The PDK used here is ASAP7 with modified .lib files: the timing, capacitance and power values were changed, while the .lef, .gds and wire RC files are unchanged. All results below are for the modified .lib, and differ from what the original PDK gives.

--- src/rtl/keypad_scanner_pkg.sv ---
// Shared constants, types and helpers for the 4x3 keypad scanner.
package keypad_scanner_pkg;

  localparam int NUM_ROWS = 4;
  localparam int NUM_COLS = 3;
  localparam int NUM_POS  = NUM_ROWS * NUM_COLS;
  localparam int KEY_W    = 10;

  // Marker for matrix positions that never report a digit (* and #).
  localparam logic [3:0] KEY_IGN = 4'hF;

  // Position -> digit table, position = col*NUM_ROWS + row.
  // Written highest position first: col2 {#,9,6,3}, col1 {0,8,5,2}, col0 {*,7,4,1}.
  localparam logic [NUM_POS-1:0][3:0] KEY_MAP = {
    KEY_IGN, 4'd9, 4'd6, 4'd3,
    4'd0,    4'd8, 4'd5, 4'd2,
    KEY_IGN, 4'd7, 4'd4, 4'd1
  };

  typedef logic [KEY_W-1:0]   key_t;
  typedef logic [NUM_POS-1:0] snap_t;

  typedef enum logic [1:0] {
    KEYS_NONE,
    KEYS_ONE,
    KEYS_MULTI
  } key_class_e;

  // Fold a raw 12-position snapshot into the 10-bit digit vector.
  function automatic key_t map_keys(input snap_t snap);
    key_t k;
    k = '0;
    for (int p = 0; p < NUM_POS; p++) begin
      if (snap[p] && (KEY_MAP[p] != KEY_IGN)) k[KEY_MAP[p]] = 1'b1;
    end
    return k;
  endfunction

  // Popcount reduced to the three cases the commit logic cares about.
  function automatic key_class_e classify(input key_t k);
    int n;
    n = 0;
    for (int i = 0; i < KEY_W; i++) begin
      if (k[i]) n++;
    end
    if (n == 0) return KEYS_NONE;
    if (n == 1) return KEYS_ONE;
    return KEYS_MULTI;
  endfunction

endpackage

--- src/rtl/keypad_debounce.sv ---
// Whole-scan debouncer: compares each completed scan's candidate with the
// previous one, commits after DEBOUNCE_SCANS identical scans and produces
// the key_valid pulse and multi_key level.
module keypad_debounce
  import keypad_scanner_pkg::*;
#(
  parameter int DEBOUNCE_SCANS = 4
) (
  input  logic       clk,
  input  logic       rst,
  input  logic       freeze,
  input  logic       scan_done,
  input  key_t       cand,
  output key_t       keypad,
  output logic       key_valid,
  output logic       multi_key
);

  localparam int SW = $clog2(DEBOUNCE_SCANS + 1);
  typedef logic [SW-1:0] stab_t;
  localparam stab_t STAB_MAX = stab_t'(DEBOUNCE_SCANS);

  stab_t      stable;
  stab_t      stable_nxt;
  key_t       prev;
  logic       pend;
  key_class_e cls;

  assign cls = classify(cand);

  // Next stable count: grow (saturating) on a repeat, restart at 1 on change.
  always_comb begin
    stable_nxt = stab_t'(1);
    if (cand == prev) begin
      stable_nxt = (stable == STAB_MAX) ? STAB_MAX : stable + stab_t'(1);
    end
  end

  // Debounce state, committed outputs, and the one-cycle-delayed valid pulse.
  always_ff @(posedge clk or negedge rst) begin
    if (!rst) begin
      stable    <= '0;
      prev      <= '0;
      pend      <= 1'b0;
      keypad    <= '0;
      key_valid <= 1'b0;
      multi_key <= 1'b0;
    end else if (freeze) begin
      // Forcing stable to 0 means a full debounce is needed after resume.
      stable    <= '0;
      pend      <= 1'b0;
      key_valid <= 1'b0;
    end else begin
      key_valid <= pend;
      pend      <= 1'b0;
      if (scan_done) begin
        stable <= stable_nxt;
        prev   <= cand;
        if (stable_nxt == STAB_MAX) begin
          case (cls)
            KEYS_ONE: begin
              keypad    <= cand;
              multi_key <= 1'b0;
              pend      <= (cand != keypad);
            end
            KEYS_MULTI: begin
              keypad    <= '0;
              multi_key <= 1'b1;
            end
            default: begin
              keypad    <= '0;
              multi_key <= 1'b0;
            end
          endcase
        end
      end
    end
  end

endmodule

--- src/rtl/keypad_scanner.sv ---
// 4x3 membrane keypad scanner: drives one column low at a time, samples the
// rows on the last dwell cycle, assembles a full-matrix snapshot and hands
// each completed scan to the debouncer.
module keypad_scanner
  import keypad_scanner_pkg::*;
#(
  parameter int SCAN_DIV       = 1000,
  parameter int DEBOUNCE_SCANS = 4
) (
  input  logic                clk,
  input  logic                rst,
  input  logic                enablen,
  input  logic [NUM_ROWS-1:0] rows_n,
  output logic [NUM_COLS-1:0] cols_n,
  output logic [KEY_W-1:0]    keypad,
  output logic                key_valid,
  output logic                multi_key
);

  localparam int             CW       = $clog2(SCAN_DIV);
  localparam logic [CW-1:0]  CNT_LAST = CW'(SCAN_DIV - 1);
  localparam logic [1:0]     COL_LAST = 2'(NUM_COLS - 1);

  logic [CW-1:0] cnt;
  logic [1:0]    col;
  snap_t         snap;
  snap_t         snap_now;
  logic          last;
  logic          scan_done;
  key_t          cand;

  assign last = (cnt == CNT_LAST);

  // Column drive: one line low while scanning, all released while disabled.
  always_comb begin
    cols_n = '1;
    if (!enablen) cols_n[col] = 1'b0;
  end

  // Snapshot with the current column's rows merged in, so the map sees the
  // column-2 sample on the same edge it is captured.
  always_comb begin
    snap_now = snap;
    snap_now[col*NUM_ROWS +: NUM_ROWS] = ~rows_n;
  end

  // Dwell counter, column pointer, snapshot capture and scan-complete strobe.
  always_ff @(posedge clk or negedge rst) begin
    if (!rst) begin
      cnt       <= '0;
      col       <= '0;
      snap      <= '0;
      scan_done <= 1'b0;
      cand      <= '0;
    end else if (enablen) begin
      // Parked at column 0 so scanning resumes with a clean first column.
      cnt       <= '0;
      col       <= '0;
      scan_done <= 1'b0;
    end else begin
      scan_done <= 1'b0;
      if (last) begin
        cnt  <= '0;
        snap <= snap_now;
        if (col == COL_LAST) begin
          col       <= '0;
          scan_done <= 1'b1;
          cand      <= map_keys(snap_now);
        end else begin
          col <= col + 2'd1;
        end
      end else begin
        cnt <= cnt + CW'(1);
      end
    end
  end

  keypad_debounce #(
    .DEBOUNCE_SCANS(DEBOUNCE_SCANS)
  ) u_debounce (
    .clk      (clk),
    .rst      (rst),
    .freeze   (enablen),
    .scan_done(scan_done),
    .cand     (cand),
    .keypad   (keypad),
    .key_valid(key_valid),
    .multi_key(multi_key)
  );

endmodule

--- config.mk ---
export PLATFORM = asap7
export DESIGN_NAME = keypad_scanner
export DESIGN_NICKNAME = d
export VERILOG_FILES = /design/src/rtl/keypad_scanner_pkg.sv /design/src/rtl/keypad_debounce.sv /design/src/rtl/keypad_scanner.sv
export SDC_FILE = /design/constraint.sdc
export NUM_CORES = 1
export LEC_CHECK = 0
export BC_NLDM_LIB_FILES = /design/modified/asap7sc7p5t_AO_RVT_FF_nldm_211120.lib /design/modified/asap7sc7p5t_INVBUF_RVT_FF_nldm_220122.lib /design/modified/asap7sc7p5t_OA_RVT_FF_nldm_211120.lib /design/modified/asap7sc7p5t_SIMPLE_RVT_FF_nldm_211120.lib /design/modified/asap7sc7p5t_SEQ_RVT_FF_nldm_220123.lib
export BUFFER_PORTS_ARGS = -buffer_cell BUFx2_ASAP7_75t_R
export CAP_MARGIN = 20
export CORE_ASPECT_RATIO = 0.7
export CORE_UTILIZATION = 47
export CORNER = BC
export CTS_CLUSTER_DIAMETER = 8
export DETAILED_ROUTE_END_ITERATION = 7
export PLACE_DENSITY = 0.68
export SLEW_MARGIN = 20
export SYNTH_ARGS = -nofsm -noshare
export SYNTH_HDL_FRONTEND = slang
export SYNTH_SLANG_ARGS = --single-unit
--- constraint.sdc ---
# times in ps, capacitances in fF
create_clock -name clk -period 260 [get_ports clk]
set_input_delay 26 -clock clk [delete_from_list [all_inputs] [get_ports clk]]
set_output_delay 26 -clock clk [all_outputs]
set_load 1 [all_outputs]
--- asap7_excerpts/config.mk ---
# Some lines of asap7/config.mk
# The design's config.mk overrides what is set with ?=.
export DONT_USE_CELLS          = *x1p*_ASAP7* *xp*_ASAP7*
export DONT_USE_CELLS          += SDF* ICG*
export PLACE_DENSITY ?= 0.60
export MIN_ROUTING_LAYER       ?= M2
export MIN_CLK_ROUTING_LAYER   ?= M4
export MAX_ROUTING_LAYER       ?= M7
--- asap7_excerpts/tech.lef ---
# Some lines of asap7/lef/asap7_tech_1x_201209.lef
LAYER M1
  TYPE ROUTING ;
  DIRECTION VERTICAL ;
  PITCH 0.036 ;
  WIDTH 0.018 ;
END M1
LAYER M2
  TYPE ROUTING ;
  DIRECTION HORIZONTAL ;
  WIDTH 0.018 ;
  PITCH 0.045 0.036 ;
END M2
LAYER M3
  TYPE ROUTING ;
  DIRECTION VERTICAL ;
  PITCH 0.036 ;
  WIDTH 0.018 ;
END M3
LAYER M4
  TYPE ROUTING ;
  DIRECTION HORIZONTAL ;
  PITCH 0.048 ;
  WIDTH 0.024 ;
END M4
LAYER M5
  TYPE ROUTING ;
  DIRECTION VERTICAL ;
  PITCH 0.048 ;
  WIDTH 0.024 ;
END M5
LAYER M6
  TYPE ROUTING ;
  DIRECTION HORIZONTAL ;
  PITCH 0.064 ;
  WIDTH 0.032 ;
END M6
LAYER M7
  TYPE ROUTING ;
  DIRECTION VERTICAL ;
  PITCH 0.064 ;
  WIDTH 0.032 ;
  TYPE ROUTING ;
  DIRECTION VERTICAL ;
END M7
# Some lines of asap7/lef/asap7sc7p5t_28_R_1x_220121a.lef
SITE asap7sc7p5t
  CLASS CORE ;
  SIZE 0.054 BY 0.270 ;
END asap7sc7p5t
--- asap7_excerpts/setRC.tcl ---
# Some lines of asap7/setRC.tcl
# Resistance in kohm and capacitance in fF, per um of wire. Final timing uses extracted values instead.
set_layer_rc -layer M2 -resistance 4.62311E-02 -capacitance 1.84542E-01
set_layer_rc -layer M3 -resistance 3.63251E-02 -capacitance 1.53955E-01
set_layer_rc -layer M4 -resistance 2.03083E-02 -capacitance 1.89434E-01
set_layer_rc -layer M5 -resistance 1.93005E-02 -capacitance 1.71593E-01
set_layer_rc -layer M6 -resistance 1.18619E-02 -capacitance 1.76146E-01
set_layer_rc -layer M7 -resistance 1.25311E-02 -capacitance 1.47030E-01
set_wire_rc -signal -resistance 3.23151E-02 -capacitance 1.73323E-01
set_wire_rc -clock -resistance 5.13971E-02 -capacitance 1.44549E-01
--- asap7_excerpts/modified/cells.lib ---
/* modified .lib: these are not the original PDK's values */
/* An excerpt, not the whole library; the values are the modified ones that the flow read. It holds,
   for a selection of cell families, the type with the most total area after synthesis (run 1). Some
   cells of the worst setup path after layout (run 1) are included. Delay tables are given for some
   arcs of that path, cut to the rows and columns near its slews and loads. Of an arc's conditions,
   only those that set its delay on the path are kept. Further tables are examples, with their first
   few index points only. Units and nominal conditions, the same in each file, are given once.
   Everything else is left out. */
/* /design/modified/asap7sc7p5t_AO_RVT_FF_nldm_211120.lib (modified) */
library (asap7sc7p5t_AO_RVT_FF_nldm_211120) {
  delay_model : table_lookup;
  capacitive_load_unit (1,ff);
  leakage_power_unit : "1pW";
  time_unit : "1ps";
  voltage_unit : "1V";
  input_threshold_pct_fall : 50;
  input_threshold_pct_rise : 50;
  nom_voltage : 0.77;
  output_threshold_pct_fall : 50;
  output_threshold_pct_rise : 50;
  slew_lower_threshold_pct_fall : 10;
  slew_lower_threshold_pct_rise : 10;
  slew_upper_threshold_pct_fall : 90;
  slew_upper_threshold_pct_rise : 90;
  lu_table_template (delay_template_7x7_x1) {
    variable_1 : input_net_transition;
    variable_2 : total_output_net_capacitance;
  }
  cell (AO31x2_ASAP7_75t_R) {
    area : 0.23328;
    leakage_power () {
      value : 239.529;
    }
    pin (Y) {
      direction : output;
      function : "(A1 * A2 * A3) + (B)";
      max_capacitance : 92.16;
      timing () {
        related_pin : "A1";
        timing_sense : positive_unate;
        timing_type : combinational;
        cell_rise (delay_template_7x7_x1) {
          index_1 ("5, 10, 20");
          index_2 ("1.44, 2.88");
          values ( \
            "8.91141, 10.392", \
            "9.72161, 11.2025", \
            "11.1608, 12.643" \
          );
        }
      }
    }
    pin (A1) {
      direction : input;
      capacitance : 1.37264;
    }
    pin (A2) {
      direction : input;
      capacitance : 1.28501;
    }
    pin (A3) {
      direction : input;
      capacitance : 1.27384;
    }
    pin (B) {
      direction : input;
      capacitance : 1.10553;
    }
  }
}
/* /design/modified/asap7sc7p5t_INVBUF_RVT_FF_nldm_220122.lib (modified) */
library (asap7sc7p5t_INVBUF_RVT_FF_nldm_211120) {
  lu_table_template (delay_template_7x7_x1) {
    variable_1 : input_net_transition;
    variable_2 : total_output_net_capacitance;
  }
  cell (BUFx6f_ASAP7_75t_R) {
    area : 0.1458;
    leakage_power () {
      value : 313.116;
    }
    pin (Y) {
      direction : output;
      function : "A";
      max_capacitance : 184.32;
      timing () {
        related_pin : "A";
        timing_sense : positive_unate;
        timing_type : combinational;
        cell_rise (delay_template_7x7_x1) {
          index_1 ("5, 10, 20");
          index_2 ("2.88, 5.76");
          values ( \
            "11.2914, 13.0071", \
            "12.8828, 14.5898", \
            "15.4433, 17.1701" \
          );
        }
      }
    }
    pin (A) {
      direction : input;
      capacitance : 1.91975;
    }
  }
  cell (INVx1_ASAP7_75t_R) {
    area : 0.04374;
    leakage_power () {
      value : 46.9673;
    }
    pin (Y) {
      direction : output;
      function : "!A";
      max_capacitance : 46.08;
    }
    pin (A) {
      direction : input;
      capacitance : 0.827296;
    }
  }
  cell (INVx6_ASAP7_75t_R) {
    area : 0.11664;
    pin (Y) {
      direction : output;
      function : "!A";
      max_capacitance : 368.64;
      timing () {
        related_pin : "A";
        timing_sense : negative_unate;
        timing_type : combinational;
        cell_rise (delay_template_7x7_x1) {
          index_1 ("20, 40, 80");
          index_2 ("5.76, 11.52");
          values ( \
            "8.43441, 11.6307", \
            "11.1662, 15.4374", \
            "14.9568, 20.6906" \
          );
        }
      }
    }
    pin (A) {
      direction : input;
      capacitance : 4.6785;
    }
  }
}
/* /design/modified/asap7sc7p5t_OA_RVT_FF_nldm_211120.lib (modified) */
library (asap7sc7p5t_OA_RVT_FF_nldm_211120) {
  lu_table_template (delay_template_7x7_x1) {
    variable_1 : input_net_transition;
    variable_2 : total_output_net_capacitance;
  }
  power_lut_template (power_template_7x7_x1) {
    variable_1 : input_transition_time;
    variable_2 : total_output_net_capacitance;
  }
  cell (OA21x2_ASAP7_75t_R) {
    area : 0.10206;
    leakage_power () {
      value : 183.509;
    }
    pin (Y) {
      direction : output;
      function : "(A1 * B) + (A2 * B)";
      max_capacitance : 92.16;
      internal_power () {
        related_pin : "B";
        when : "(!A1 * A2)";
        rise_power (power_template_7x7_x1) {
          index_1 ("5, 10");
          index_2 ("1.44, 2.88, 5.76");
          values ( \
            "0.267531, 0.279912, 0.293708", \
            "0.260261, 0.27182, 0.28635" \
          );
        }
      }
    }
    pin (A1) {
      direction : input;
      capacitance : 0.785313;
    }
    pin (A2) {
      direction : input;
      capacitance : 0.823582;
    }
    pin (B) {
      direction : input;
      capacitance : 0.808128;
    }
  }
  cell (OAI21x1_ASAP7_75t_R) {
    area : 0.11664;
    pin (Y) {
      direction : output;
      function : "(!A1 * !A2) + (!B)";
      max_capacitance : 46.08;
      timing () {
        related_pin : "A2";
        timing_sense : negative_unate;
        timing_type : combinational;
        cell_fall (delay_template_7x7_x1) {
          index_1 ("20, 40");
          index_2 ("1.44, 2.88, 5.76");
          values ( \
            "8.83415, 11.6285, 16.8424", \
            "10.7688, 14.0755, 19.8594" \
          );
        }
      }
    }
    pin (A1) {
      direction : input;
      capacitance : 1.5738;
    }
    pin (A2) {
      direction : input;
      capacitance : 1.37023;
    }
    pin (B) {
      direction : input;
      capacitance : 1.75119;
    }
  }
}
/* /design/modified/asap7sc7p5t_SIMPLE_RVT_FF_nldm_211120.lib (modified) */
library (asap7sc7p5t_SIMPLE_RVT_FF_nldm_250407) {
  lu_table_template (delay_template_7x7) {
    variable_1 : input_net_transition;
    variable_2 : total_output_net_capacitance;
  }
  power_lut_template (power_template_7x7) {
    variable_1 : input_transition_time;
    variable_2 : total_output_net_capacitance;
  }
  cell (AND2x2_ASAP7_75t_R) {
    area : 0.08748;
    cell_leakage_power : 137.084;
    leakage_power () {
      value : 137.084;
    }
    pin (Y) {
      direction : output;
      function : "(A * B)";
      max_capacitance : 92.16;
    }
    pin (A) {
      direction : input;
      capacitance : 0.820014;
    }
    pin (B) {
      direction : input;
      capacitance : 0.836666;
    }
  }
  cell (AND4x1_ASAP7_75t_R) {
    area : 0.10206;
    pin (Y) {
      direction : output;
      function : "(A * B * C * D)";
      max_capacitance : 46.08;
      timing () {
        related_pin : "B";
        timing_sense : positive_unate;
        timing_type : combinational;
        cell_rise (delay_template_7x7) {
          index_1 ("40, 80");
          index_2 ("0.72, 1.44, 2.88");
          values ( \
            "22.3712, 24.8894, 29.0851", \
            "26.3156, 28.8892, 33.1252" \
          );
        }
      }
    }
    pin (A) {
      direction : input;
      capacitance : 0.953506;
    }
    pin (B) {
      direction : input;
      capacitance : 0.890096;
    }
    pin (C) {
      direction : input;
      capacitance : 0.887561;
    }
    pin (D) {
      direction : input;
      capacitance : 0.913581;
    }
  }
  cell (FAx1_ASAP7_75t_R) {
    area : 0.20412;
    pin (CON) {
      direction : output;
      function : "(!A * !B) + (!A * !CI) + (!B * !CI)";
      max_capacitance : 46.08;
    }
    pin (SN) {
      direction : output;
      function : "(A * B * !CI) + (A * !B * CI) + (!A * B * CI) + (!A * !B * !CI)";
      max_capacitance : 46.08;
      timing () {
        related_pin : "CI";
        timing_sense : positive_unate;
        timing_type : combinational;
        when : "(A * !B)";
        cell_rise (delay_template_7x7) {
          index_1 ("20, 40, 80");
          index_2 ("1.44, 2.88");
          values ( \
            "24.5715, 35.8614", \
            "27.7707, 39.5427", \
            "32.337, 45.4795" \
          );
        }
      }
    }
    pin (A) {
      direction : input;
      capacitance : 2.32934;
    }
    pin (B) {
      direction : input;
      capacitance : 2.55586;
    }
    pin (CI) {
      direction : input;
      capacitance : 1.88247;
    }
  }
  cell (MAJx2_ASAP7_75t_R) {
    area : 0.13122;
    cell_leakage_power : 119.145;
    leakage_power () {
      value : 119.145;
    }
    pin (Y) {
      direction : output;
      function : "(A * B) + (A * C) + (B * C)";
      max_capacitance : 92.16;
    }
    pin (A) {
      direction : input;
      capacitance : 0.752501;
    }
    pin (B) {
      direction : input;
      capacitance : 1.4258;
    }
    pin (C) {
      direction : input;
      capacitance : 1.22785;
    }
  }
  cell (NAND2x1_ASAP7_75t_R) {
    area : 0.08748;
    cell_leakage_power : 123.409;
    leakage_power () {
      value : 123.409;
    }
    pin (Y) {
      direction : output;
      function : "(!A) + (!B)";
      max_capacitance : 46.08;
      timing () {
        related_pin : "A";
        timing_sense : negative_unate;
        timing_type : combinational;
        cell_rise (delay_template_7x7) {
          index_1 ("5, 10, 20");
          index_2 ("0.72, 1.44, 2.88");
          values ( \
            "7.52229, 9.46448, 13.2398", \
            "9.11216, 11.066, 14.867", \
            "11.9255, 14.2502, 18.2011" \
          );
        }
      }
      internal_power () {
        related_pin : "B";
        rise_power (power_template_7x7) {
          index_1 ("5, 10");
          index_2 ("0.72, 1.44");
          values ( \
            "0.261582, 0.285994", \
            "0.238578, 0.259758" \
          );
        }
      }
    }
    pin (A) {
      direction : input;
      capacitance : 1.25162;
    }
    pin (B) {
      direction : input;
      capacitance : 1.25344;
    }
  }
  cell (NOR2x1_ASAP7_75t_R) {
    area : 0.08748;
    cell_leakage_power : 53.2126;
    leakage_power () {
      value : 53.2126;
    }
    pin (Y) {
      direction : output;
      function : "(!A * !B)";
      max_capacitance : 46.08;
    }
    pin (A) {
      direction : input;
      capacitance : 1.67774;
    }
    pin (B) {
      direction : input;
      capacitance : 1.70045;
    }
  }
  cell (NOR3x2_ASAP7_75t_R) {
    area : 0.2916;
    pin (Y) {
      direction : output;
      function : "(!A * !B * !C)";
      max_capacitance : 92.16;
      timing () {
        related_pin : "B";
        timing_sense : negative_unate;
        timing_type : combinational;
        cell_rise (delay_template_7x7) {
          index_1 ("20, 40");
          index_2 ("11.52, 23.04");
          values ( \
            "25.0273, 39.8556", \
            "29.4121, 44.5126" \
          );
        }
      }
    }
    pin (A) {
      direction : input;
      capacitance : 4.46672;
    }
    pin (B) {
      direction : input;
      capacitance : 4.36658;
    }
    pin (C) {
      direction : input;
      capacitance : 4.0531;
    }
  }
  cell (OR3x1_ASAP7_75t_R) {
    area : 0.08748;
    cell_leakage_power : 117.219;
    leakage_power () {
      value : 117.219;
    }
    pin (Y) {
      direction : output;
      function : "(A) + (B) + (C)";
      max_capacitance : 46.08;
      timing () {
        related_pin : "A";
        timing_sense : positive_unate;
        timing_type : combinational;
        cell_rise (delay_template_7x7) {
          index_1 ("5, 10");
          index_2 ("0.72, 1.44, 2.88");
          values ( \
            "6.19103, 7.48098, 9.8988", \
            "7.06316, 8.35475, 10.7772" \
          );
        }
      }
    }
    pin (A) {
      direction : input;
      capacitance : 0.882488;
    }
    pin (B) {
      direction : input;
      capacitance : 0.827802;
    }
    pin (C) {
      direction : input;
      capacitance : 0.872462;
    }
  }
  cell (TIEHIx1_ASAP7_75t_R) {
    area : 0.04374;
    cell_leakage_power : 0.942682;
    leakage_power () {
      value : 0.942682;
    }
    pin (H) {
      direction : output;
      function : "1";
    }
  }
  cell (XNOR2x1_ASAP7_75t_R) {
    area : 0.17496;
    pin (Y) {
      direction : output;
      function : "(A * B) + (!A * !B)";
      max_capacitance : 46.08;
      timing () {
        related_pin : "A";
        timing_sense : positive_unate;
        timing_type : combinational;
        when : "B";
        cell_rise (delay_template_7x7) {
          index_1 ("10, 20, 40");
          index_2 ("1.44, 2.88, 5.76");
          values ( \
            "14.3548, 16.4028, 19.9588", \
            "16.5882, 18.6542, 22.2412", \
            "19.7125, 21.8234, 25.466" \
          );
        }
      }
    }
    pin (A) {
      direction : input;
      capacitance : 1.81572;
    }
    pin (B) {
      direction : input;
      capacitance : 1.83518;
    }
  }
  cell (XOR2x2_ASAP7_75t_R) {
    area : 0.16038;
    cell_leakage_power : 124.599;
    leakage_power () {
      value : 124.599;
    }
    pin (Y) {
      direction : output;
      function : "(A * !B) + (!A * B)";
      max_capacitance : 92.16;
    }
    pin (A) {
      direction : input;
      capacitance : 1.07549;
    }
    pin (B) {
      direction : input;
      capacitance : 1.16828;
    }
  }
}
/* /design/modified/asap7sc7p5t_SEQ_RVT_FF_nldm_220123.lib (modified) */
library (asap7sc7p5t_SEQ_RVT_FF_nldm_220123) {
  lu_table_template (delay_template_7x7) {
    variable_1 : input_net_transition;
    variable_2 : total_output_net_capacitance;
  }
  power_lut_template (passive_power_template_7x1) {
    variable_1 : input_transition_time;
  }
  cell (DFFASRHQNx1_ASAP7_75t_R) {
    area : 0.37908;
    leakage_power () {
      value : 184.951;
    }
    pin (QN) {
      direction : output;
      function : "IQN";
      max_capacitance : 46.08;
      timing () {
        related_pin : "CLK";
        timing_sense : non_unate;
        timing_type : rising_edge;
        cell_fall (delay_template_7x7) {
          index_1 ("20, 40");
          index_2 ("11.52, 23.04");
          values ( \
            "57.1969, 77.9745", \
            "60.3131, 81.1163" \
          );
        }
      }
    }
    pin (CLK) {
      direction : input;
      capacitance : 0.593719;
      internal_power () {
        when : "(!D * !RESETN * !SETN * !QN)";
        rise_power (passive_power_template_7x1) {
          index_1 ("5, 10, 20");
          values ( \
            "0.35457, 0.34944, 0.34447" \
          );
        }
      }
    }
    pin (D) {
      direction : input;
      capacitance : 0.735646;
    }
    pin (RESETN) {
      direction : input;
      capacitance : 0.947433;
    }
    pin (SETN) {
      direction : input;
      capacitance : 1.37406;
    }
    ff (IQN,IQNN) {
      clear : "!SETN";
      clocked_on : "CLK";
      next_state : "!D";
      preset : "!RESETN";
    }
  }
}
Results with the modified .lib:
======== Word-level counts from Yosys, hierarchy flattened ========
Cells that the tools add are included.
word-level totals
  output and inout port bits .............. 15
  word-level logic and storage cells ...... 98
  bits in registers ....................... 61
  input bits .............................. 7
operators by class
  $lt $le $gt $ge ......................... 2
  bitwise logic cells ..................... 3
  add/subtract/negate cells ............... 13
  shift-type cells ........................ 2
  eq/ne operators ......................... 9
  reductions and logical operators ........ 8
  multiplexer cells ....................... 50
operator list
  operator                                               number
  2-to-1 mux 32 bit                                      9
  adder 32 x 2 -> 32 bit, second input constant          8
  negator 4 -> 34 bit                                    1
  variable shift 4 x 34 -> 12 bit, first input constant  1
  indexed part select 4 x 34 -> 12 bit                   1
  equality test 32 x 2 -> 1 bit, second input constant   1
  logical NOT 32 bit                                     1
  2-to-1 mux 10 bit                                      3
  2-to-1 mux 1 bit                                       24
  2-to-1 mux 3 bit                                       5
  2-to-1 mux 2 bit                                       7
  bitwise mux 12 bit                                     1
  adder 10 x 1 -> 10 bit, second input constant          1
  equality test 10 bit                                   1
  equality test 10 bit, second input constant            1
  inequality test 10 bit                                 1
  equality test 3 bit, second input constant             2
  AND reduction 3 bit                                    2
  equality test 2 bit, second input constant             2
  NOT 4 bit                                              1
  AND reduction 2 bit                                    2
  nonzero test 2 bit                                     2
  adder 3 x 1 -> 3 bit, second input constant            1
  < comparator 2 x 3 -> 1 bit, second input constant     1
  8 further kinds                                        8

======== Longest topological paths before layout ========
Gate-level depths: netlist (run 1).
  depth after elaboration ................. 29
  gate-level depth with buffers ........... 9
  gate-level depth less buffers ........... 7

======== Cells and area by module ========
From an unflattened synthesis (run 1), not the netlist that was laid out.
second synthesis, totals
  cell total of the unflattened synthesis .. 292
  area, all modules ....................... 46.058 µm²
modules (own cells, without submodules)
  module           sequential area each (µm²)  area an instance (µm²)  times used  cells an instance
  keypad_debounce  9.856                       25.515                  1           165
  keypad_scanner   11.372                      20.543                  1           127

======== Worst setup path before layout (run 1) ========
No wires, ideal clock.
  kind .................................... register to register
  from .................................... reg cand[1]
  to ...................................... reg u_debounce.pend
  arrival time ............................ 212.7 ps
  clock period less this slack ............ 223.9 ps
  cell stages (with the launch flop) ...... 10
  slack ................................... 36.1 ps
  setup time .............................. 11.2 ps
  buffers on the path ..................... 2
  path through ............................ DFFASRHQNx1 > BUFx6f > XNOR2x1 > XNOR2x1 > XNOR2x1 > FAx1 > AND2x2 > BUFx2 > INVx1 > AND4x1
between the ends
  word-level cells in the longest chain between the ends .. 27
  elaborated cells on any way between the ends .. 34
  classes of those cells .................. add/sub: 8; eq/ne: 5; mux: 20; reduce/logical: 1
ends and longest elaborated chain
  what                            RTL line                  text
  from (decl)                     keypad_scanner.sv:30      key_t cand;
  from (signal assigned)          keypad_scanner.sv:68      cand <= map_keys(snap_now);
  2-to-1 mux 32 bit               keypad_scanner_pkg.sv:44  if (k[i]) n++;
  adder 32 x 2 -> 32 bit          keypad_scanner_pkg.sv:44
  2-to-1 mux 32 bit               keypad_scanner_pkg.sv:44
  adder 32 x 2 -> 32 bit          keypad_scanner_pkg.sv:44
  2-to-1 mux 32 bit               keypad_scanner_pkg.sv:44
  adder 32 x 2 -> 32 bit          keypad_scanner_pkg.sv:44
  2-to-1 mux 32 bit               keypad_scanner_pkg.sv:44
  adder 32 x 2 -> 32 bit          keypad_scanner_pkg.sv:44
  [... 10 more ...]               --
  2-to-1 mux 1 bit (2 in series)  keypad_scanner_pkg.sv:47  if (n == 1) return KEYS_ONE;
  2-to-1 mux 2 bit                keypad_scanner_pkg.sv:48  return KEYS_MULTI;
  2-to-1 mux 2 bit                keypad_scanner_pkg.sv:47
  equality test 2 x 1 -> 1 bit    keypad_debounce.sv:60     case (cls)
  2-to-1 mux 1 bit                keypad_debounce.sv:60
  2-to-1 mux 1 bit *              keypad_debounce.sv:59     if (stable_nxt == STAB_MAX) begin
  2-to-1 mux 1 bit *              keypad_debounce.sv:56     if (scan_done) begin
  2-to-1 mux 1 bit *              keypad_debounce.sv:48     end else if (freeze) begin
  to (signal assigned)            keypad_debounce.sv:64     pend <= (cand != keypad);
  to (decl)                       keypad_debounce.sv:26     logic pend;
Mark *: on every way between the ends. The rest lies on a longest branch, timed or not. The select of a mux whose other input is x is not followed.
A chain may end at the register's enable or synchronous reset.

======== Final worst setup path (run 1) ========
  from .................................... reg cand[4]
  to ...................................... reg u_debounce.pend
between the ends
  word-level cells in the longest chain between the ends .. 21
  elaborated cells on any way between the ends .. 28
  classes of those cells .................. add/sub: 5; eq/ne: 5; mux: 17; reduce/logical: 1
ends and longest elaborated chain
  what                            RTL line
  2-to-1 mux 32 bit               keypad_scanner_pkg.sv:44
  adder 32 x 2 -> 32 bit          keypad_scanner_pkg.sv:44
  2-to-1 mux 32 bit               keypad_scanner_pkg.sv:44
  adder 32 x 2 -> 32 bit          keypad_scanner_pkg.sv:44
  2-to-1 mux 32 bit               keypad_scanner_pkg.sv:44
  adder 32 x 2 -> 32 bit          keypad_scanner_pkg.sv:44
  2-to-1 mux 32 bit               keypad_scanner_pkg.sv:44
  adder 32 x 2 -> 32 bit          keypad_scanner_pkg.sv:44
  [... 4 more ...]                --
  2-to-1 mux 1 bit (2 in series)  keypad_scanner_pkg.sv:47
  2-to-1 mux 2 bit                keypad_scanner_pkg.sv:48
  2-to-1 mux 2 bit                keypad_scanner_pkg.sv:47
  equality test 2 x 1 -> 1 bit    keypad_debounce.sv:60
  2-to-1 mux 1 bit                keypad_debounce.sv:60
  2-to-1 mux 1 bit *              keypad_debounce.sv:59
  2-to-1 mux 1 bit *              keypad_debounce.sv:56
  2-to-1 mux 1 bit *              keypad_debounce.sv:48
Marks and branches as above.

======== Use of the excerpt's cells after synthesis (run 1) ========
instances and area
  library cell                   number  area (µm²)
  DFFASRHQNx1                    56      21.228
  OA21x2                         25      2.552
  NAND2x1                        29      2.537
  AO31x2                         10      2.333
  NOR2x1                         24      2.100
  XOR2x2                         12      1.925
  INVx1                          33      1.443
  AND2x2                         14      1.225
  XNOR2x1                        7       1.225
  OR3x1                          11      0.962
  BUFx6f                         5       0.729
  MAJx2                          3       0.394
  OAI21x1                        3       0.350
  NOR3x2                         1       0.292
  FAx1                           1       0.204
  INVx6                          1       0.117
  AND4x1                         1       0.102
  TIEHIx1                        1       0.044
  types not in the excerpt (24)  79      9.273
  all cells                      316     49.033

======== Slew, load and delay along the final worst setup path (run 1) ========
With extracted wires. A load is pins plus wire; the timer also models wire resistance, so a delay can differ from the table's value at that load.
start of the path
  kind .................................... register to register
  clock arrival at the launching flip-flop .. 47.7 ps
arc by arc
  library cell  arc        edges         input wire delay (ps)  input slew (ps)  load (fF)  cell delay (ps)  arrival at the output (ps)
  DFFASRHQNx1   CLK to QN  rise to fall  0.0                    24.0             12.15      58.3             106.0
  INVx6         A to Y     fall to rise  1.4                    55.2             5.87       12.6             119.9
  XNOR2x1       A to Y     rise to rise  0.3                    15.7             3.66       18.6             138.7
  XNOR2x1       A to Y     rise to rise  0.2                    23.9             3.38       19.8             158.8
  FAx1          CI to SN   rise to rise  0.2                    23.4             2.50       33.1             192.1
  OAI21x1       A2 to Y    rise to fall  0.3                    36.3             4.49       16.6             209.0
  NOR3x2        B to Y     fall to rise  0.4                    24.9             16.60      31.4             240.8
  AND4x1        B to Y     rise to rise  1.1                    58.1             0.85       24.6             266.5
at the end point
  arrival time ............................ 266.5 ps
  required time ........................... 297.6 ps
  slack ................................... 31.0 ps

Results with the modified .lib:
==> results of run 1 <==
-- critical path, stage by stage, from the launching register on --
cell and delay [ps]:
DFFASRHQNx1 58, INVx6 13, XNOR2x1 19, XNOR2x1 20, FAx1 33, OAI21x1 17
NOR3x2 31, AND4x1 25
-- layer usage --
layer	share of wire, %	track usage [%]	routed length [microns]
M2	43	17.3	340
M3	46	12.0	358
M4	9.2	2.54	72
M5	1.8	1.44	14
M6	0	0	0
M7	0	0	0
-- state kept, by name, indices dropped and copies added (netlist names), 2 cells and up --
| name | count |
|---|---|
| u_debounce.prev | 10 |
| cand | 10 |
| col | 2 |
| snap | 7 |
| u_debounce.stable | 3 |
| cnt | 10 |
| u_debounce.keypad | 10 |
-- final cells by class --
class	instances	area, sq um
well taps	62	1.81
repair buffers	33	2.54
tie cells	56	2.45
multi-input cells	206	23.9
flip-flops and latches	56	21.2
fillers	519	47.3
clock buffers	7	0.860
inverters	34	1.56
-- worst paths after layout --
| kind | startpoint | endpoint | slack [ps] | cells after the start |
|---|---|---|---|---|
| min reg2reg | snap[0]$_DFFE_PN0P_ | cand[1]$_DFFE_PN0P_ | 28 | 1 |
| max reg2reg | cand[4]$_DFFE_PN0P_ | u_debounce.pend$_DFF_PN0_ | 31 | 7 |
| max | cand[4]$_DFFE_PN0P_ | u_debounce.pend$_DFF_PN0_ | 31 | 7 |
| min in group clk | rows_n[1] | snap[5]$_DFFE_PN0P_ | 2 | 3 |
| max in group asynchronous | rst | u_debounce.prev[4]$_DFFE_PN0P_ | 192 | 2 |
| min | rst | snap[7]$_DFFE_PN0P_ | -0.1 | 1 |
-- cells in the final DEF (no fill, tap or decap), types with 2 or more instances in the layout --
cell type    netlist  routed
DFFASRHQNx1       56      56
TIEHIx1            1      56
INVx1             33      33
NAND2x1           29      29
OA21x2            25      25
NOR2x1            24      24
BUFx2              5      24
AND2x2            14      14
AND3x1            14      14
XOR2x2            12      12
OR3x1             11      11
AO31x2            10      10
BUFx3              5       9
OR4x1              8       8
AOI21x1            8       8
XNOR2x1            7       7
OR2x2              6       6
BUFx4              0       5
XNOR2x2            4       4
NOR2x2             4       4
OAI21x1            3       3
MAJx2              3       3
OA22x2             3       3
AOI22x1            3       3
XOR2x1             2       2
AND4x2             2       2
AO21x1             2       2
BUFx8              0       2
-- power groups by stage --
stage | Clock [mW] | Sequential, mW | Combinational, mW
detailed placement | 0 | 0.286 | 0.119
global route | 0.246 | 0.279 | 0.125
CTS | 0.235 | 0.278 | 0.120
global placement | 0 | 0.286 | 0.118
finish | 0.232 | 0.278 | 0.120
floorplan | 0 | 0.284 | 0.113
-- through the flow --
stage / hold WS, ps / setup slack [ps] / instance area [sq um] / util (%) / total power, mW
floorplan: 13.3 / 36.1 / 51.4 / - / 0.397
global placement: 28.2 / 39.5 / 53.3 / 52.4 / 0.404
detailed placement: 28.6 / 35.5 / 53.3 / 52.4 / 0.405
CTS: 0.253 / 31.9 / 54.3 / 53.4 / 0.633
global route: 0.982 / 24.9 / 54.4 / 53.4 / 0.649
finish: -0.118 / 31.0 / 54.4 / 53.4 / 0.630
-- kinds of logic (layout without fill, tap and decap cells) --
logic type	count (synthesis)	count (layout)	share of synthesized area (%)
AND/OR/NAND/NOR	119	119	23.4
AO/OA/AOI/OAI	58	58	15.7
buffers and inverters	53	74	7.85
XOR/XNOR	25	25	8.44
other	1	56	0.0892
adder cells (fa/ha/maj)	4	4	1.22
flip-flops	56	56	43.3
-- timing repair --
action	in CTS	in global routing
endpoints found under the setup margin	0	0
setup buffers	0	0
endpoints found under the hold margin	3	2
hold buffers	2	1
==> flow_summary_export.csv, run 1 <==
group,metric,value,unit
yosys,synth_warnings,1,
grt,first_global_vias,2631,
finish,finalNonFillerCells,454,
cts,cts_resized,0,
power_and_ir_drop,p_leak,37.6,nW
yosys,synth.area.top_cells,"DFFASRHQNx1 (43%), OA21x2 (5.2%), NAND2x1 (5.2%), AO31x2 (4.8%), NOR2x1 (4.3%)",
cts,cts.clk_slew.worst_paths,24,ps
cts,clock_path_buffers,2,
cts,clk_latency,48,ps
cts,numCtsBuffers,5,
drt,drtPass1Iterations,3,
yosys,synth_flop_cell,"DFFASRHQNx1",
place,port_buffers,21,
power_and_ir_drop,p_int,0.438,mW
cts,cts_root_buffer,"BUFx4",
place,dpl.cell_count,444,
timing,tns,0,ps
place,globalplace.congestion,0.524,
finish,area_growth,10.9,%
finish,drive_gt1_share,33.4,%
worst_setup_path,cp-start-kind,"register",
power_and_ir_drop,ir_worst_vdd,0.00383,V
yosys,synth.most_common_cell,"DFFASRHQNx1",
yosys,syn_area_per_cell,0.155,sq um
yosys,synth_largest_area_cell,"DFFASRHQNx1",
yosys,synthCells,316,
status,failed_checks,"hold timing",
finish,num-nets-final,400,
finish,antenna_cells,0,
drt,routed_via_density,6.46,
yosys,yosysSeqAreaShare,43.3,%
floorplanning,die_height,10.5,microns
worst_setup_path,path_class,"reg2reg",
grt,grt_pass1_wl,1270,microns
timing,grt_setup_unrepaired,"no",
drt,drc,0,
power_and_ir_drop,power_density,11600,nW/um^2
hold_path,hp-class,"in2async",
timing,hold-worst-slack,-0.118,ps
timing,period_needed,229,ps
worst_setup_path,critical_path_peak_fanout,12,
worst_setup_path,arrival,267,ps
cts,clock-sinks,56,
timing,fmax,4.37,GHz
floorplanning,row_count,31,
drt,ant_nets,0,
place,hpwl,592,microns
power_and_ir_drop,switching_share,30.6,%
drt,wl_per_cell,1.73,microns
timing,tightest_slew,144,ps
drt,dr_total_vias,2931,
timing,setup-violations-final,0,
yosys,syn-cell-area,49.0,sq um
job,maxCapViolCount,0,
worst_setup_path,worst_setup_path_end_kind,"register",
cts,cts_tree,"built",
yosys,yosys.area.top_type_share,43.3,%
worst_setup_path,cp.required,298,ps
power_and_ir_drop,p_sw,0.193,mW
floorplanning,io_pins,22,
drt,drtIter0Drc,61,
floorplanning,start_util,48.2,%
yosys,synth_common_cells,"DFFASRHQNx1 (56), INVx1 (33), NAND2x1 (29)",
cts,h-tree-depth,2,
floorplanning,core_area,102,sq um
yosys,async_flop_share,100,%
timing,fin_skew,3.54,ps
timing,slew_violations,0,
floorplanning,die_w,14.2,microns
floorplanning,die_area,150,sq um
timing,max_slew_margin,55.0,%
yosys,synth_cell_types,42,
status,status,"complete, but fails checks",
grt,grt_max_degree,33,
power_and_ir_drop,power_frac_clock,36.8,%
yosys,ys_ff_latch,56,
power_and_ir_drop,combPwrFrac,19.1,%
timing,hold_violations,1,
power_and_ir_drop,seqPwrFrac,44.1,%
drt,routed_wl,786,microns
grt,grt_usage,6.76,%
timing,fin_crit_sh,88.1,%
grt,overflow,0,
(Power assumes the default switching activity.)
==> inputs of run 2 (changes only) <==
--- a/config.mk
+++ b/config.mk
@@ -11,8 +11,10 @@
 export CORE_ASPECT_RATIO = 0.7
 export CORE_UTILIZATION = 47
 export CORNER = BC
+export CTS_BUF_LIST = BUFx8_ASAP7_75t_R
 export CTS_CLUSTER_DIAMETER = 8
 export DETAILED_ROUTE_END_ITERATION = 7
+export GPL_TIMING_DRIVEN = 0
 export PLACE_DENSITY = 0.68
 export SLEW_MARGIN = 20
 export SYNTH_ARGS = -nofsm -noshare
Results with the modified .lib:
==> run 2 against run 1 <==
Net effect: wire length is 2.2% higher; die area stayed put; critical path depth is 2 higher; via count is 1.1% higher; core utilization rose by 1.5 points; design area rose by 2.9%; sequential power barely moved; the run now ends clean; clock power grew 25%; first-iteration DRC count down 6.6%; total power increased by 11%.
==> flow_summary_export.csv, run 2 (synthesis gave the netlist of run 1 again) <==
group,metric,value,unit
finish,area_growth,14.1,%
timing,tns,0,ps
cts,clk_latency,42,ps
cts,cts_root_buffer,"BUFx8",
power_and_ir_drop,p_leak,40.4,nW
drt,ant_nets,0,
worst_setup_path,cpPeakStageDelay,35,ps
hold_path,hp-class,"in2reg",
worst_setup_path,cp.buffers_inverters,3,
floorplanning,start_util,48.2,%
cts,cts_setup_buffers,0,
grt,grt_util_m3,12.3,%
worst_setup_path,worst_setup_path_end_kind,"register",
drt,drc,0,
job,maxCapViolCount,0,
worst_setup_path,cp-start-kind,"register",
worst_setup_path,crit_top_cell,"XNOR2x1",
timing,fin_crit_sh,92.7,%
floorplanning,die_area,150,sq um
timing,period_needed,241,ps
power_and_ir_drop,ir_worst_vdd,0.00480,V
timing,fmax,4.15,GHz
cts,numCtsBuffers,5,
cts,h-tree-depth,2,
finish,finalInstanceArea,55.9,sq um
power_and_ir_drop,p_sw,0.211,mW
timing,fin_skew,4.03,ps
cts,cts.clk_slew.worst_paths,16,ps
timing,setup-violations-final,0,
place,hpwl,599,microns
drt,routed_wl,803,microns
grt,grt-busiest-layer,"M2",
grt,grt_max_degree,57,
grt,m4_usage,2.05,%
timing,hold_violations,0,
timing,slew_violations,0,
place,dpl-instance-area,54.7,sq um
cts,cts.hold.buffers_added,0,
timing,max_slew_margin,28.8,%
floorplanning,die_height,10.5,microns
worst_setup_path,path_class,"reg2reg",
grt,overflow,0,
floorplanning,die_w,14.2,microns
power_and_ir_drop,combPwrFrac,18.6,%
cts,clock_path_buffers,2,
floorplanning,core_area,102,sq um
timing,tightest_slew,228,ps
finish,antenna_cells,0,
drt,routed_via_density,6.43,
worst_setup_path,cp.required,291,ps
grt,grt_pass1_wl,1330,microns
power_and_ir_drop,switching_share,30.2,%
worst_setup_path,arrival,272,ps
finish,post-route-util,55.0,%
cts,clock-sinks,56,
worst_setup_path,critical_path_peak_fanout,10,
status,status,"finished, final reports clean",
drt,drtPass1Iterations,3,
floorplanning,io_pins,22,
grt,gr-usage-m2,18.9,%
place,port_buffers,20,
cts,cts_tree,"built",
power_and_ir_drop,p_int,0.487,mW
power_and_ir_drop,power_density,12500,nW/um^2
power_and_ir_drop,power_frac_clock,41.4,%
drt,wl_per_cell,1.74,microns
worst_setup_path,cp_slowest_cell,"DFFASRHQNx1",
floorplanning,row_count,31,
drt,dr_total_vias,2963,
finish,drive_gt1_share,34.6,%
grt,grt_usage,7.03,%
grt,first_global_vias,2727,
drt,drtIter0Drc,57,
finish,final_cell_mix,"DFFASRHQNx1 (56), TIEHIx1 (56), INVx1 (33)",
power_and_ir_drop,seqPwrFrac,40.0,%
worst_setup_path,crit_family,"buffers and inverters",
place,globalplace.congestion,0.534,
cts,cts_resized,0,
timing,grt_setup_unrepaired,"no",
worst_setup_path,crit_chain,"BUFx6f, XNOR2x1, XNOR2x1, XNOR2x1, FAx1, AND2x2, BUFx2, INVx1, AND4x1",
finish,num-nets-final,406,
run 2: area by class of cell:
class	instances	area, sq um
multi-input cells	206	23.9
clock buffers	6	1.05
well taps	62	1.81
tie cells	56	2.45
flip-flops and latches	56	21.2
repair buffers	20	1.46
fillers	552	45.8
plain buffers	19	2.29
inverters	34	1.56
clock inverters	2	0.175
run 2: power groups by stage:
stage	logic, mW	registers (mW)	clock network (mW)
finish	0.130	0.279	0.289
global route	0.135	0.279	0.302
CTS	0.130	0.279	0.293
detailed placement	0.129	0.286	0
global placement	0.129	0.286	0
floorplan	0.113	0.284	0
run 2: per-layer routing:
| metal | up-vias | wire length (microns) |
|---|---|---|
| M7 | - | 0 |
| M6 | 0 | 0 |
| M5 | 0 | 13 |
| M4 | 18 | 68 |
| M3 | 148 | 358 |
| M2 | 1679 | 362 |
| M1 | 1118 | - |
run 2: path summary, 6_finish.rpt:
kind | startpoint | to | slack [ps] | cells past startpoint
max in group asynchronous | rst | u_debounce.key_valid$_DFF_PN0_ | 181 | 1
min in group asynchronous | rst | u_debounce.prev[7]$_DFFE_PN0P_ | 35 | 1
hold reg to reg | u_debounce.multi_key$_DFFE_PN0P_ | u_debounce.multi_key$_DFFE_PN0P_ | 28 | 1
hold / removal | rows_n[3] | snap[7]$_DFFE_PN0P_ | 3 | 3
setup reg to reg | cand[1]$_DFFE_PN0P_ | u_debounce.pend$_DFF_PN0_ | 19 | 9
setup / recovery | cand[1]$_DFFE_PN0P_ | u_debounce.pend$_DFF_PN0_ | 19 | 9
run 2: through the flow:
stage / setup slack, ps / hold WS, ps / instances / power, mW
finish: 19.0 / 2.96 / 461 / 0.697
global route: 9.61 / 2.16 / 461 / 0.716
CTS: 17.8 / 2.40 / 461 / 0.702
detailed placement: 20.5 / 28.1 / 453 / 0.416
global placement: 23.5 / 28.0 / 453 / 0.415
floorplan: 36.1 / 13.3 / 371 / 0.397
run 2: worst reg2reg max path, delay by kind of cell, from the launching register on:
kind / cells / stage delay (ps)
xor+xnor: 3 / 56
buf+inv: 3 / 67
flops: 1 / 35
simple gates: 2 / 39
fa+ha+maj: 1 / 35
